`src/rtl/fpu_seq_ctrl.sv`:
```
// FPU sequencer: runs FLW, FSW and NUM_FU start/done arithmetic units, one op in flight.
// Optional sticky overflow flag is compiled in with `define FPU_FFLAGS_EN.
module fpu_seq_ctrl #(
    parameter int XLEN        = 32,
    parameter int NUM_FU      = 3,
    parameter int LOAD_SETTLE = 2,
    parameter int MEM_TIMEOUT = 255
) (
    input  logic                   clk,
    input  logic                   rst,
    input  logic                   enabled,
    input  logic                   instr_flw,
    input  logic                   instr_fsw,
    input  logic [NUM_FU-1:0]      instr_fop,
    input  logic [XLEN-1:0]        reg_rs1,
    input  logic [XLEN-1:0]        freg_rs1,
    input  logic [XLEN-1:0]        freg_rs2,
    input  logic [4:0]             frd_addr,
    input  logic [XLEN-1:0]        imm,
    output logic [XLEN-1:0]        mem_addr,
    output logic [XLEN-1:0]        mem_wdata,
    input  logic [XLEN-1:0]        mem_rdata,
    output logic                   mem_re,
    output logic                   mem_we,
    input  logic                   mem_ready,
    output logic [NUM_FU-1:0]      fu_start,
    output logic [XLEN-1:0]        fu_x1,
    output logic [XLEN-1:0]        fu_x2,
    input  logic [NUM_FU-1:0]      fu_done,
    input  logic [NUM_FU*XLEN-1:0] fu_result,
    input  logic [NUM_FU-1:0]      fu_ovf,
    output logic                   freg_wb_enable,
    output logic [4:0]             freg_wb_addr,
    output logic [XLEN-1:0]        freg_wb_data,
    output logic                   completed,
    output logic                   fpu_busy,
    output logic                   fpu_error,
    input  logic                   fflags_clr,
    output logic                   fflags_of
);
    localparam int SEL_W   = (NUM_FU > 1) ? $clog2(NUM_FU) : 1;
    localparam int CNT_MAX = (MEM_TIMEOUT > LOAD_SETTLE) ? MEM_TIMEOUT : LOAD_SETTLE;
    localparam int CNT_W   = $clog2(CNT_MAX + 1) + 1;

    typedef enum logic [2:0] {IDLE, MEM_REQ, MEM_WAIT, SETTLE, FU_START, FU_WAIT, DONE} state_t;
    typedef enum logic [1:0] {OP_LOAD, OP_STORE, OP_FU} op_t;

    state_t            state_reg;
    op_t               op_reg;
    logic [SEL_W-1:0]  sel_reg;
    logic [CNT_W-1:0]  cnt_reg;
    logic [4:0]        frd_reg;
    logic [XLEN-1:0]   mem_addr_reg, mem_wdata_reg, fu_x1_reg, fu_x2_reg, wb_data_reg;
    logic [4:0]        wb_addr_reg;
    logic              mem_re_reg, mem_we_reg, wb_en_reg, completed_reg, error_reg;
    logic [NUM_FU-1:0] fu_start_reg;

    logic [NUM_FU-1:0] pick_onehot;
    logic [SEL_W-1:0]  pick_idx;
    logic [CNT_W-1:0]  cnt_inc;
    logic              any_sel, fu_done_sel, timeout_hit, go_done, go_err;
    logic [XLEN-1:0]   fu_result_sel;

    // Lowest-index requested unit wins among the arithmetic selects.
    genvar gi;
    for (gi = 0; gi < NUM_FU; gi++) begin : g_pick
        if (gi == 0) begin : g_first
            assign pick_onehot[gi] = instr_fop[gi];
        end else begin : g_rest
            assign pick_onehot[gi] = instr_fop[gi] & ~(|instr_fop[gi-1:0]);
        end
    end

    always_comb begin
        pick_idx = '0;
        for (int i = NUM_FU - 1; i >= 0; i--) begin
            if (instr_fop[i]) pick_idx = SEL_W'(i);
        end
    end

    assign any_sel       = instr_flw | instr_fsw | (|instr_fop);
    assign cnt_inc       = cnt_reg + 1'b1;
    assign fu_done_sel   = fu_done[sel_reg];
    assign fu_result_sel = fu_result[int'(sel_reg)*XLEN +: XLEN];
    assign timeout_hit   = (MEM_TIMEOUT != 0) && (int'(cnt_inc) == MEM_TIMEOUT);

    always_comb begin
        go_done = 1'b0;
        go_err  = 1'b0;
        case (state_reg)
            MEM_WAIT: begin
                if (mem_ready) begin
                    go_done = (op_reg == OP_STORE);
                end else if (timeout_hit) begin
                    go_done = 1'b1;
                    go_err  = 1'b1;
                end
            end
            SETTLE:  go_done = (cnt_reg == CNT_W'(LOAD_SETTLE - 1));
            FU_WAIT: go_done = fu_done_sel;
            default: ;
        endcase
    end

    always_ff @(posedge clk) begin
        if (rst) begin
            state_reg     <= IDLE;
            op_reg        <= OP_LOAD;
            sel_reg       <= '0;
            cnt_reg       <= '0;
            frd_reg       <= '0;
            mem_addr_reg  <= '0;
            mem_wdata_reg <= '0;
            fu_x1_reg     <= '0;
            fu_x2_reg     <= '0;
            wb_data_reg   <= '0;
            wb_addr_reg   <= '0;
            mem_re_reg    <= 1'b0;
            mem_we_reg    <= 1'b0;
            wb_en_reg     <= 1'b0;
            completed_reg <= 1'b0;
            error_reg     <= 1'b0;
            fu_start_reg  <= '0;
        end else begin
            mem_re_reg    <= 1'b0;
            mem_we_reg    <= 1'b0;
            fu_start_reg  <= '0;
            wb_en_reg     <= 1'b0;
            completed_reg <= 1'b0;
            error_reg     <= 1'b0;
            case (state_reg)
                IDLE: begin
                    if (enabled && any_sel) begin
                        mem_addr_reg  <= reg_rs1 + imm;
                        mem_wdata_reg <= freg_rs2;
                        fu_x1_reg     <= freg_rs1;
                        fu_x2_reg     <= freg_rs2;
                        frd_reg       <= frd_addr;
                        sel_reg       <= pick_idx;
                        if (instr_flw) begin
                            op_reg     <= OP_LOAD;
                            mem_re_reg <= 1'b1;
                            state_reg  <= MEM_REQ;
                        end else if (instr_fsw) begin
                            op_reg     <= OP_STORE;
                            mem_we_reg <= 1'b1;
                            state_reg  <= MEM_REQ;
                        end else begin
                            op_reg       <= OP_FU;
                            fu_start_reg <= pick_onehot;
                            state_reg    <= FU_START;
                        end
                    end
                end
                MEM_REQ: begin
                    cnt_reg   <= '0;
                    state_reg <= MEM_WAIT;
                end
                MEM_WAIT: begin
                    if (mem_ready) begin
                        cnt_reg   <= '0;
                        state_reg <= SETTLE;
                    end else begin
                        cnt_reg <= cnt_inc;
                    end
                end
                SETTLE: begin
                    cnt_reg <= cnt_inc;
                    if (go_done) wb_data_reg <= mem_rdata;
                end
                FU_START: state_reg <= FU_WAIT;
                FU_WAIT: begin
                    if (fu_done_sel) wb_data_reg <= fu_result_sel;
                end
                DONE:    state_reg <= IDLE;
                default: state_reg <= IDLE;
            endcase
            // Completion overrides any state move chosen above.
            if (go_done) begin
                state_reg     <= DONE;
                completed_reg <= 1'b1;
                error_reg     <= go_err;
                wb_en_reg     <= !go_err && (op_reg != OP_STORE);
                wb_addr_reg   <= frd_reg;
            end
        end
    end

    assign mem_addr       = mem_addr_reg;
    assign mem_wdata      = mem_wdata_reg;
    assign mem_re         = mem_re_reg;
    assign mem_we         = mem_we_reg;
    assign fu_start       = fu_start_reg;
    assign fu_x1          = fu_x1_reg;
    assign fu_x2          = fu_x2_reg;
    assign freg_wb_enable = wb_en_reg;
    assign freg_wb_addr   = wb_addr_reg;
    assign freg_wb_data   = wb_data_reg;
    assign completed      = completed_reg;
    assign fpu_error      = error_reg;
    assign fpu_busy       = (state_reg != IDLE);

`ifdef FPU_FFLAGS_EN
    logic fflags_of_reg;
    always_ff @(posedge clk) begin
        if (rst) begin
            fflags_of_reg <= 1'b0;
        end else if (state_reg == FU_WAIT && fu_done_sel && fu_ovf[sel_reg]) begin
            fflags_of_reg <= 1'b1;
        end else if (fflags_clr) begin
            fflags_of_reg <= 1'b0;
        end
    end
    assign fflags_of = fflags_of_reg;
`else
    logic unused_fflags;
    assign unused_fflags = ^{fflags_clr, fu_ovf};
    assign fflags_of     = 1'b0;
`endif
endmodule
```
`config.mk`:
```
export PLATFORM = asap7
export DESIGN_NAME = fpu_seq_ctrl
export DESIGN_NICKNAME = d
export VERILOG_FILES = /design/src/rtl/fpu_seq_ctrl.sv
export SDC_FILE = /design/constraint.sdc
export NUM_CORES = 1
export LEC_CHECK = 0
export ABC_AREA = 1
export BUFFER_PORTS_ARGS = -buffer_cell BUFx2_ASAP7_75t_R
export CORE_MARGIN = 3
export CORE_UTILIZATION = 35
export CORNER = BC
export CTS_BUF_LIST = BUFx4_ASAP7_75t_R BUFx8_ASAP7_75t_R
export DETAILED_ROUTE_END_ITERATION = 7
export PLACE_DENSITY = 0.73
export SETUP_SLACK_MARGIN = 5.0
export SYNTH_ARGS = -nofsm -noshare
export SYNTH_HDL_FRONTEND = slang
export SYNTH_SLANG_ARGS = --single-unit
```
`constraint.sdc`:
```
# times in ps, capacitances in fF
create_clock -name clk -period 290 [get_ports clk]
set_input_delay 0 -clock clk [delete_from_list [all_inputs] [get_ports clk]]
set_output_delay 0 -clock clk [all_outputs]
set_load 1 [all_outputs]
```
==> flow_metrics.py, run 1 <==
metrics = {
    "route": {
        "drt_pass1_iterations": 4,
        "drc": 0,
        "antenna_left": 0,
        "vias": 16472,
        "vias_per_cell": 6.429,
        "first_iter_violations": 179,
        "wl_um": 6256,
        "wl_per_cell_um": 2.442,
    },
    "place": {
        "gp_congestion": 0.5586,
        "placed_cells": 1838,
        "dp_slack_ps": 59.11,
        "io_buffers": 446,
        "dp_hpwl_um": 4283,
    },
    "hold_path": {
        "hold_path_depth": 7,
        "hold_path_class": "input pin to register",
    },
    "yosys": {
        "yosys_register_bits": 162,
        "syn_inst": 1307,
        "syn_nets": 1585,
        "synth_area_um2": 154.7,
        "yosysUniqueCellTypes": 36,
        "synth_ff_type": "DFFHQNx1",
        "ys_seq_area_frac": 0.3053,
        "syn_avg_cell_area_um2": 0.1184,
        "yosys_warnings": 1,
        "synthArstFlopShare": 0,
    },
    "cts": {
        "clockRootBuffer": "BUFx4",
        "clk_latency_ps": 66,
        "htree_levels": 4,
        "clock_path_buffers": 2,
        "cts_tree": "done",
        "postCtsSetupBuffers": 0,
        "clkTransAtPathRegs_ps": 15,
        "cts_buffers": 17,
        "clock-sinks": 162,
    },
    "timing": {
        "setup_viol": 0,
        "fin_crit_ps": 272.1,
        "skew_ps": 7.923,
        "finalHoldViolations": 0,
        "final.setup.worst_slack_ps": 17.95,
        "slew_headroom": 0.6686,
        "worstMarginPinSlew_ps": 106.1,
        "maxSlewViolCount": 0,
        "min_period_over_period": 0.9381,
        "setup_tns_ps": 0,
        "grt_setup_unrepaired": "no",
        "fmax_ghz": 3.676,
    },
    "power_and_ir_drop": {
        "worst_ir_drop_vdd_v": 0.01006,
        "leakagePower_nw": 152.6,
        "p_comb_frac": 0.462,
        "p_int_mw": 2.264,
        "p_per_area_nw_per_um2": 14570,
        "switchingPower_mw": 1.263,
        "clkPwrFrac": 0.202,
        "sequentialPowerShare": 0.336,
        "power_mw": 3.528,
        "swShare": 0.3581,
    },
    "worst_setup_path": {
        "startpoint": "state_reg[2]",
        "cp.depth": 10,
        "critPathMaxFanout": 37,
        "critPathSlowestCell": "DFFHQNx1",
        "critPathCapture": "freg_wb_data[28]",
        "r2r_slack_ps": 18,
        "arrival_ps": 337,
        "setup.worst_path.start_class": "register",
        "rr_worst_depth": 10,
        "crit_required_ps": 354,
        "path_buf_inv": 5,
        "crit_top_cell": "BUFx2",
        "r2r-start": "state_reg[2]",
        "rr_endpoint": "freg_wb_data[28]",
        "crit_path_end_kind": "register",
        "cp_top_family": "buffers and inverters",
        "cp_slowest_stage_delay_ps": 50,
        "worst-setup-path-type": "register to register",
        "crit_chain": "INVx2 -> AND3x2 -> BUFx6f -> OAI21x1 -> OAI22x1 -> BUFx2 -> NAND2x1 -> BUFx2 -> OA211x2 -> BUFx2",
    },
    "floorplan": {
        "die_h_um": 27.03,
        "io-pin-count": 452,
        "initial_utilization": 0.3599,
        "dieArea_um2": 730.4,
        "rows": 76,
        "core_area_um2": 429.9,
        "die_w_um": 27.03,
    },
    "run_status": {
        "outcome": "finished clean",
    },
    "finish": {
        "layout.nets": 2675,
        "multi_input_area_um2": 88.35,
        "layout-drive-gt1-share": 0.5776,
        "layout-area-overhead-vs-synth_pct": 56.47,
        "diodes": 0,
        "ff_latch_area_um2": 47.24,
        "fillers": 1754,
        "instances_no_fill": 2562,
    },
    "grt": {
        "grt_pass1_vias": 13991,
        "grt_pass1_wl_um": 7946,
        "grt_start_max_net_pins": 49,
        "grt-ovfl-total": 0,
        "track_usage": 0.08729,
    },
    "run": {
        "maxCapViolations": 0,
    },
}
power groups by stage:
stage,clock network (mW),logic [mW],registers (mW)
6_report,0.713,1.63,1.18
2_1_floorplan,0,0.906,1.20
3_5_place_dp,0,1.26,1.21
3_3_place_gp,0,1.26,1.21
4_1_cts,0.717,1.47,1.18
5_1_grt,0.747,1.70,1.19
how the worst min path moves through the flow:
stage / from / end / slack, ps
after floorplan: instr_fop[1] / fu_start[1] / 0.008
after global placement: freg_rs2[9] / fu_x2[9] / 14
after detailed placement: freg_rs2[9] / fu_x2[9] / 14
after CTS: mem_rdata[28] / freg_wb_data[28] / -28
after global routing: freg_rs1[1] / fu_x1[1] / -2
final: reg_rs1[28] / mem_addr[28] / 4
kinds of logic after synthesis:
group,count (synthesis),share of synthesized area
DFF,162,0.3053
adders and majority gates,1,0.001319
AOI/OAI and AO/OA,412,0.3164
other,1,0.0002827
and+or+nand+nor,327,0.1958
xor gates and xnor gates,55,0.05701
buffers and inverters,349,0.1239
Yosys cell counts (3+ instances only):
master | number | area (um2)
AND2x2 | 18 | 1.575
OA21x2 | 72 | 7.348
AND3x1 | 16 | 1.400
INVx1 | 256 | 11.20
INVx2 | 6 | 0.3499
NOR3x1 | 4 | 0.6415
AND4x1 | 3 | 0.3062
XOR2x2 | 27 | 4.330
OA211x2 | 35 | 4.082
DFFHQNx1 | 162 | 47.24
BUFx3 | 9 | 0.7873
NOR2x2 | 3 | 0.4374
BUFx2 | 69 | 5.030
BUFx12f | 5 | 1.312
BUFx4f | 3 | 0.3499
OAI22x1 | 38 | 5.540
OR2x2 | 5 | 0.4374
XNOR2x2 | 28 | 4.491
AO21x1 | 10 | 0.8748
AOI21x1 | 69 | 8.048
NAND2x1 | 168 | 14.70
AO22x1 | 74 | 9.710
NAND3x1 | 10 | 1.604
NAND2x2 | 3 | 0.4374
NOR2x1 | 92 | 8.048
OAI21x1 | 106 | 12.36
AO32x1 | 7 | 0.8165
stage by stage:
step / instance area (um2) / utilization / hold slack (ps)
5_1_grt: 242.1 / 0.5631 / -1.677
6_report: 242.1 / 0.5631 / 3.940
3_5_place_dp: 186.2 / 0.4330 / 14.38
4_1_cts: 219.1 / 0.5096 / -28.03
3_3_place_gp: 186.2 / 0.4330 / 14.21
2_1_floorplan: 154.7 / - / 0.008376
worst min-delay path, stage by stage:
cell and delay, ps:
BUFx2 14, XNOR2x2 22, BUFx2 14, INVx1 7, OAI21x1 6, NAND2x1 8
OAI21x1 7
what timing repair did:
| item | 4_1_cts | 5_1_grt |
|---|---|---|
| setup endpoints to repair | 0 | 0 |
| hold endpoints to repair | 158 | 124 |
| resized for setup | 0 | 0 |
| hold buffers | 376 | 316 |
layout by cell type (no fill, tap or decap), types with 5 or more instances in the layout:
cell,count
NOR2x1,91
AO32x1,7
AO22x1,74
BUFx2,1138
AND2x2,18
BUFx3,15
XOR2x2,27
BUFx8,18
XNOR2x2,28
BUFx6f,5
OAI22x1,38
AO21x1,10
OR2x2,5
NAND3x1,10
DFFHQNx1,162
NAND2x1,168
OA21x2,72
AOI21x1,69
AND3x1,15
OA211x2,35
INVx1,256
OAI21x1,106
INVx2,7
metal layers:
layer / wire (um) / up-vias / track usage / part of all wire
M4: 982 / 282 / 0.06723 / 0.16
M5: 451 / 0 / 0.04075 / 0.072
M1: - / 6376 / - / -
M3: 2929 / 1356 / 0.1634 / 0.47
M7: 0 / - / 0 / 0
M6: 0 / 0 / 0 / 0
M2: 1893 / 8458 / 0.1596 / 0.30
final cells by class:
cell class | count | share of cell area
multi-input cells | 795 | 0.3649
repair buffers | 1158 | 0.3511
flip-flops and latches | 162 | 0.1951
inverters | 262 | 0.04769
well taps | 152 | 0.01831
clock buffers | 19 | 0.01343
clock inverters | 13 | 0.009274
tie cells | 1 | 0.0001807
Note: power is estimated with default switching activity, not from simulation.
==> run 2: changes to the inputs <==
Settings changed: PLACE_DENSITY 0.73 to 0.75, RECOVER_POWER set to 25.
Clock period 290 ps to 247 ps, I/O delays scaled along.
==> run 2 against run 1 <==
Core utilization down 0.49 points. Combinational power up 17%. Clock power up 16%. Critical endpoint is now mem_addr[1].
==> flow_metrics.py, run 2 (synthesis gave the netlist of run 1 again) <==
metrics = {
    "place": {
        "io_buffers": 446,
        "dp_hpwl_um": 4277,
        "gp_congestion": 0.5619,
        "placed_area_um2": 185.9,
    },
    "timing": {
        "slew_headroom": 0.7300,
        "maxSlewViolCount": 0,
        "finalHoldViolations": 0,
        "fmax_ghz": 4.157,
        "skew_ps": 4.971,
        "grt_setup_unrepaired": "no",
        "setup_tns_ps": 0,
        "setup_viol": 0,
        "min_period_over_period": 0.9740,
        "worstMarginPinSlew_ps": 86.40,
        "fin_crit_ps": 240.6,
    },
    "route": {
        "vias": 16338,
        "first_iter_violations": 224,
        "m2_length_um": 1881,
        "antenna_left": 0,
        "drc": 0,
        "wl_per_cell_um": 2.441,
        "vias_per_cell": 6.460,
        "m3_length_um": 2855,
        "wl_um": 6173,
        "drt_pass1_iterations": 4,
        "wl_m4_um": 1004,
    },
    "hold_path": {
        "hold_path_depth": 5,
        "hold_path_class": "input pin to register",
    },
    "cts": {
        "clk_latency_ps": 62,
        "cts_buffers": 17,
        "clkTransAtPathRegs_ps": 15,
        "clock-sinks": 162,
        "clockRootBuffer": "BUFx4",
        "htree_levels": 4,
        "clock_path_buffers": 2,
        "cts_tree": "done",
    },
    "worst_setup_path": {
        "setup.worst_path.start_class": "register",
        "rr_worst_depth": 8,
        "critPathCapture": "mem_addr[1]",
        "r2r-start": "state_reg[1]",
        "rr_endpoint": "mem_addr[1]",
        "worst-setup-path-type": "register to register",
        "arrival_ps": 293,
        "critPathMaxFanout": 39,
        "crit_path_end_kind": "register",
        "crit_required_ps": 300,
        "startpoint": "state_reg[1]",
        "r2r_slack_ps": 6,
    },
    "run": {
        "maxCapViolations": 0,
    },
    "finish": {
        "layout-area-overhead-vs-synth_pct": 55.11,
        "layout.nets": 2642,
        "diodes": 0,
        "fillers": 1764,
        "layout-drive-gt1-share": 0.5726,
        "final_cell_mix": "BUFx2 (1104), INVx1 (256), NAND2x1 (168), DFFHQNx1 (160), OAI21x1 (106)",
        "layout_commonest_cell": "BUFx2",
        "fin_area_um2": 240.0,
    },
    "floorplan": {
        "die_h_um": 27.03,
        "dieArea_um2": 730.4,
        "rows": 76,
        "die_w_um": 27.03,
        "io-pin-count": 452,
        "initial_utilization": 0.3599,
        "core_area_um2": 429.9,
    },
    "grt": {
        "grt_pass1_vias": 13928,
        "grt_start_max_net_pins": 44,
        "track_usage": 0.08794,
        "grt_pass1_wl_um": 8055,
        "grt-ovfl-total": 0,
    },
    "power_and_ir_drop": {
        "leakagePower_nw": 151.3,
        "p_per_area_nw_per_um2": 17200,
        "worst_ir_drop_vdd_v": 0.008708,
    },
    "run_status": {
        "outcome": "finished clean",
    },
}
## run 2: cell count changes in the layout (fill, tap and decap cells not counted), sizes merged
cell,before,now
BUF,1177,1144
CKINVDC,4,5
INV,271,270
## run 2: what timing repair did
| item | in CTS | in global routing |
|---|---|---|
| endpoints found under the setup margin | 0 | 29 |
| endpoints found under the hold margin | 155 | 111 |
| gates resized for setup | 0 | 5 |
| setup buffers | 0 | 3 |
| hold buffers | 374 | 284 |
## run 2: metrics by stage
step | total power, mW | instances | worst slack [ps] | hold slack, ps | utilization
after global routing | 4.254 | 2529 | 0.3849 | 0.5538 | 0.5583
after CTS | 3.928 | 2242 | 9.201 | -25.92 | 0.5090
final | 4.127 | 2529 | 6.422 | 2.919 | 0.5583
after floorplan | 2.476 | 1307 | 43.36 | 0.008376 | -
after detailed placement | 2.900 | 1836 | 25.82 | 14.36 | 0.4325
after global placement | 2.891 | 1836 | 26.87 | 14.24 | 0.4325
## run 2: critical path, stage by stage, from the launching register on
cell and delay, ps:
DFFHQNx2 49, AND3x1 24, INVx1 10, NOR2x1 19, AND2x2 26, BUFx10 24
INVx3 26, OAI22x1 12, BUFx2 16
## run 2: how the worst min path moves through the flow
stage	from	to	slack [ps]
2_1_floorplan	instr_fop[1]	fu_start[1]	0.008
3_3_place_gp	freg_rs2[1]	fu_x2[1]	14
3_5_place_dp	freg_rs1[29]	fu_x1[29]	14
4_1_cts	mem_rdata[26]	freg_wb_data[26]	-26
5_1_grt	fu_done[2]	freg_wb_enable	0.6
6_report	fu_done[2]	freg_wb_enable	3
## run 2: area by class of cell
type,count,area (um2),area share
Tap cell,152,4.432,0.01847
Tie cell,1,0.04374,0.0001822
Clock inverter,13,2.464,0.01027
Sequential cell,162,47.27,0.1969
Timing Repair Buffer,1125,82.61,0.3442
Clock buffer,19,3.178,0.01324
Inverter,262,11.56,0.04817
Multi-Input combinational cell,795,88.46,0.3685
## run 2: where the power goes
part / total, mW / switching [mW] / internal, mW
clock: 0.824 / 0.447 / 0.377
sequential: 1.39 / 0.0740 / 1.32
combinational: 1.91 / 0.962 / 0.951
total: 4.13 / 1.48 / 2.64
## run 2: layer usage
metal | vias up | global-route usage
M7 | - | 0
M2 | 8461 | 0.1649
M4 | 283 | 0.06770
M1 | 6310 | -
M5 | 2 | 0.04011
M3 | 1282 | 0.1618
M6 | 0 | 0
==> run 3: changes to the inputs <==
Settings changed: PLACE_DENSITY 0.75 to 0.71.
==> run 3 against run 2 <==
Flip-flop and latch count is the same. Core utilization increased by 0.66 points. Clock-buffer cell count shrank 1. Combinational power is essentially flat. First-iteration DRC count grew 14%. Cell count grew 1.2%. Routed wire length is 1.2% lower. Critical path depth down 1. Largest cell class unchanged.
==> flow_metrics.py, run 3 (synthesis gave the netlist of run 1 again) <==
metrics = {
    "timing": {
        "fin_crit_ps": 238.9,
        "finalHoldViolations": 0,
        "setup_tns_ps": 0,
        "slew_headroom": 0.7211,
        "final.setup.worst_slack_ps": 8.128,
        "grt_setup_unrepaired": "no",
        "fmax_ghz": 4.186,
        "worstMarginPinSlew_ps": 89.26,
        "maxSlewViolCount": 0,
        "skew_ps": 7.911,
        "min_period_over_period": 0.9671,
        "setup_viol": 0,
    },
    "worst_setup_path": {
        "startpoint": "state_reg[1]",
        "setup.worst_path.start_class": "register",
        "arrival_ps": 302,
        "r2r_slack_ps": 8,
        "crit_required_ps": 310,
        "critPathMaxFanout": 49,
        "critPathCapture": "sel_reg[1]",
        "rr_endpoint": "sel_reg[1]",
        "r2r-start": "state_reg[1]",
        "crit_path_end_kind": "register",
        "worst-setup-path-type": "register to register",
        "rr_worst_depth": 7,
    },
    "grt": {
        "grt_pass1_wl_um": 7917,
        "grt-ovfl-total": 0,
        "grt_pass1_vias": 13784,
        "grt_start_max_net_pins": 50,
        "track_usage": 0.08664,
    },
    "floorplan": {
        "die_w_um": 27.03,
        "die_h_um": 27.03,
        "rows": 76,
        "io-pin-count": 452,
        "core_area_um2": 429.9,
        "initial_utilization": 0.3599,
        "dieArea_um2": 730.4,
    },
    "place": {
        "io_buffers": 446,
        "dp_hpwl_um": 4310,
        "dp_slack_ps": 23.47,
        "gp_congestion": 0.5657,
    },
    "run_status": {
        "outcome": "finished clean",
    },
    "finish": {
        "layout-drive-gt1-share": 0.5779,
        "layout_commonest_cell": "BUFx2",
        "layout.nets": 2672,
        "final_cell_mix": "BUFx2 (1137), INVx1 (256), NAND2x1 (168), DFFHQNx1 (160), OAI21x1 (106)",
        "ff_latch_area_um2": 47.27,
        "fillers": 1826,
        "multi_input_area_um2": 88.46,
        "layout-area-overhead-vs-synth_pct": 56.95,
        "diodes": 0,
    },
    "route": {
        "drc": 0,
        "first_iter_violations": 255,
        "m3_length_um": 2787,
        "antenna_left": 0,
        "wl_um": 6099,
        "vias": 16171,
        "m2_length_um": 1862,
        "wl_per_cell_um": 2.383,
        "drt_pass1_iterations": 4,
        "wl_m4_um": 993,
        "vias_per_cell": 6.319,
    },
    "run": {
        "maxCapViolations": 0,
    },
    "cts": {
        "clk_latency_ps": 65,
        "cts_buffers": 17,
        "clkTransAtPathRegs_ps": 16,
        "clockRootBuffer": "BUFx4",
        "cts_tree": "done",
        "clock_path_buffers": 2,
        "htree_levels": 4,
        "clock-sinks": 162,
    },
    "power_and_ir_drop": {
        "worst_ir_drop_vdd_v": 0.006829,
        "leakagePower_nw": 152.9,
        "p_per_area_nw_per_um2": 17030,
    },
    "hold_path": {
        "hold_path_class": "input pin to register",
    },
}
==> run 3: how the worst min path moves through the flow <==
stage	startpoint	to	slack, ps	depth (start not counted)
floorplan	instr_fop[1]	fu_start[1]	0.008	1
global placement	freg_rs1[29]	fu_x1[29]	14	2
detailed placement	freg_rs1[12]	fu_x1[12]	14	2
CTS	mem_rdata[31]	freg_wb_data[31]	-30	4
global route	reg_rs1[13]	mem_addr[13]	-3	6
finish	reg_rs1[13]	mem_addr[13]	2	6
==> run 3: cell type report <==
class | count | share of cell area
Clock buffer | 18 | 0.01237
Clock inverter | 14 | 0.01249
Inverter | 262 | 0.04755
Multi-Input combinational cell | 795 | 0.3642
Sequential cell | 162 | 0.1946
Tap cell | 152 | 0.01825
Tie cell | 1 | 0.0001801
Timing Repair Buffer | 1155 | 0.3503
==> run 3: per-stage QoR <==
step / power (mW) / instances / cell area, um2 / utilization / hold slack (ps)
final: 4.137 / 2559 / 242.9 / 0.5649 / 2.140
after global placement: 2.897 / 1836 / 186.2 / 0.4330 / 14.20
after CTS: 3.950 / 2242 / 219.5 / 0.5105 / -29.58
after floorplan: 2.476 / 1307 / 154.7 / - / 0.008376
after detailed placement: 2.904 / 1836 / 186.2 / 0.4330 / 14.41
after global routing: 4.264 / 2559 / 242.9 / 0.5649 / -2.854
==> run 3: repair_timing <==
item,in CTS,in global routing
setup endpoints to repair,0,14
hold buffers,374,317
hold endpoints to repair,158,117
setup buffers,0,0
gates resized for setup,0,6
==> run 3: report_power, final <==
part | total [mW] | internal (mW) | switching [mW]
Combinational | 1.90 | 0.947 | 0.956
Clock | 0.844 | 0.370 | 0.474
Sequential | 1.39 | 1.32 | 0.0738
Total | 4.14 | 2.63 | 1.50
==> run 3: critical path, stage by stage, from the launching register on <==
cell and delay (ps):
DFFHQNx2 50, AND3x1 24, INVx1 10, NOR2x1 19, NOR2x2 22, BUFx3 37
AO32x1 41, BUFx2 15
==> run 3: layer usage <==
| layer | part of all wire | global-route usage | vias to the layer above |
|---|---|---|---|
| M1 | - | - | 6370 |
| M2 | 0.31 | 0.1572 | 8344 |
| M3 | 0.46 | 0.1616 | 1191 |
| M4 | 0.16 | 0.06995 | 266 |
| M5 | 0.075 | 0.03925 | 0 |
| M6 | 0 | 0 | 0 |
| M7 | 0 | 0 | - |
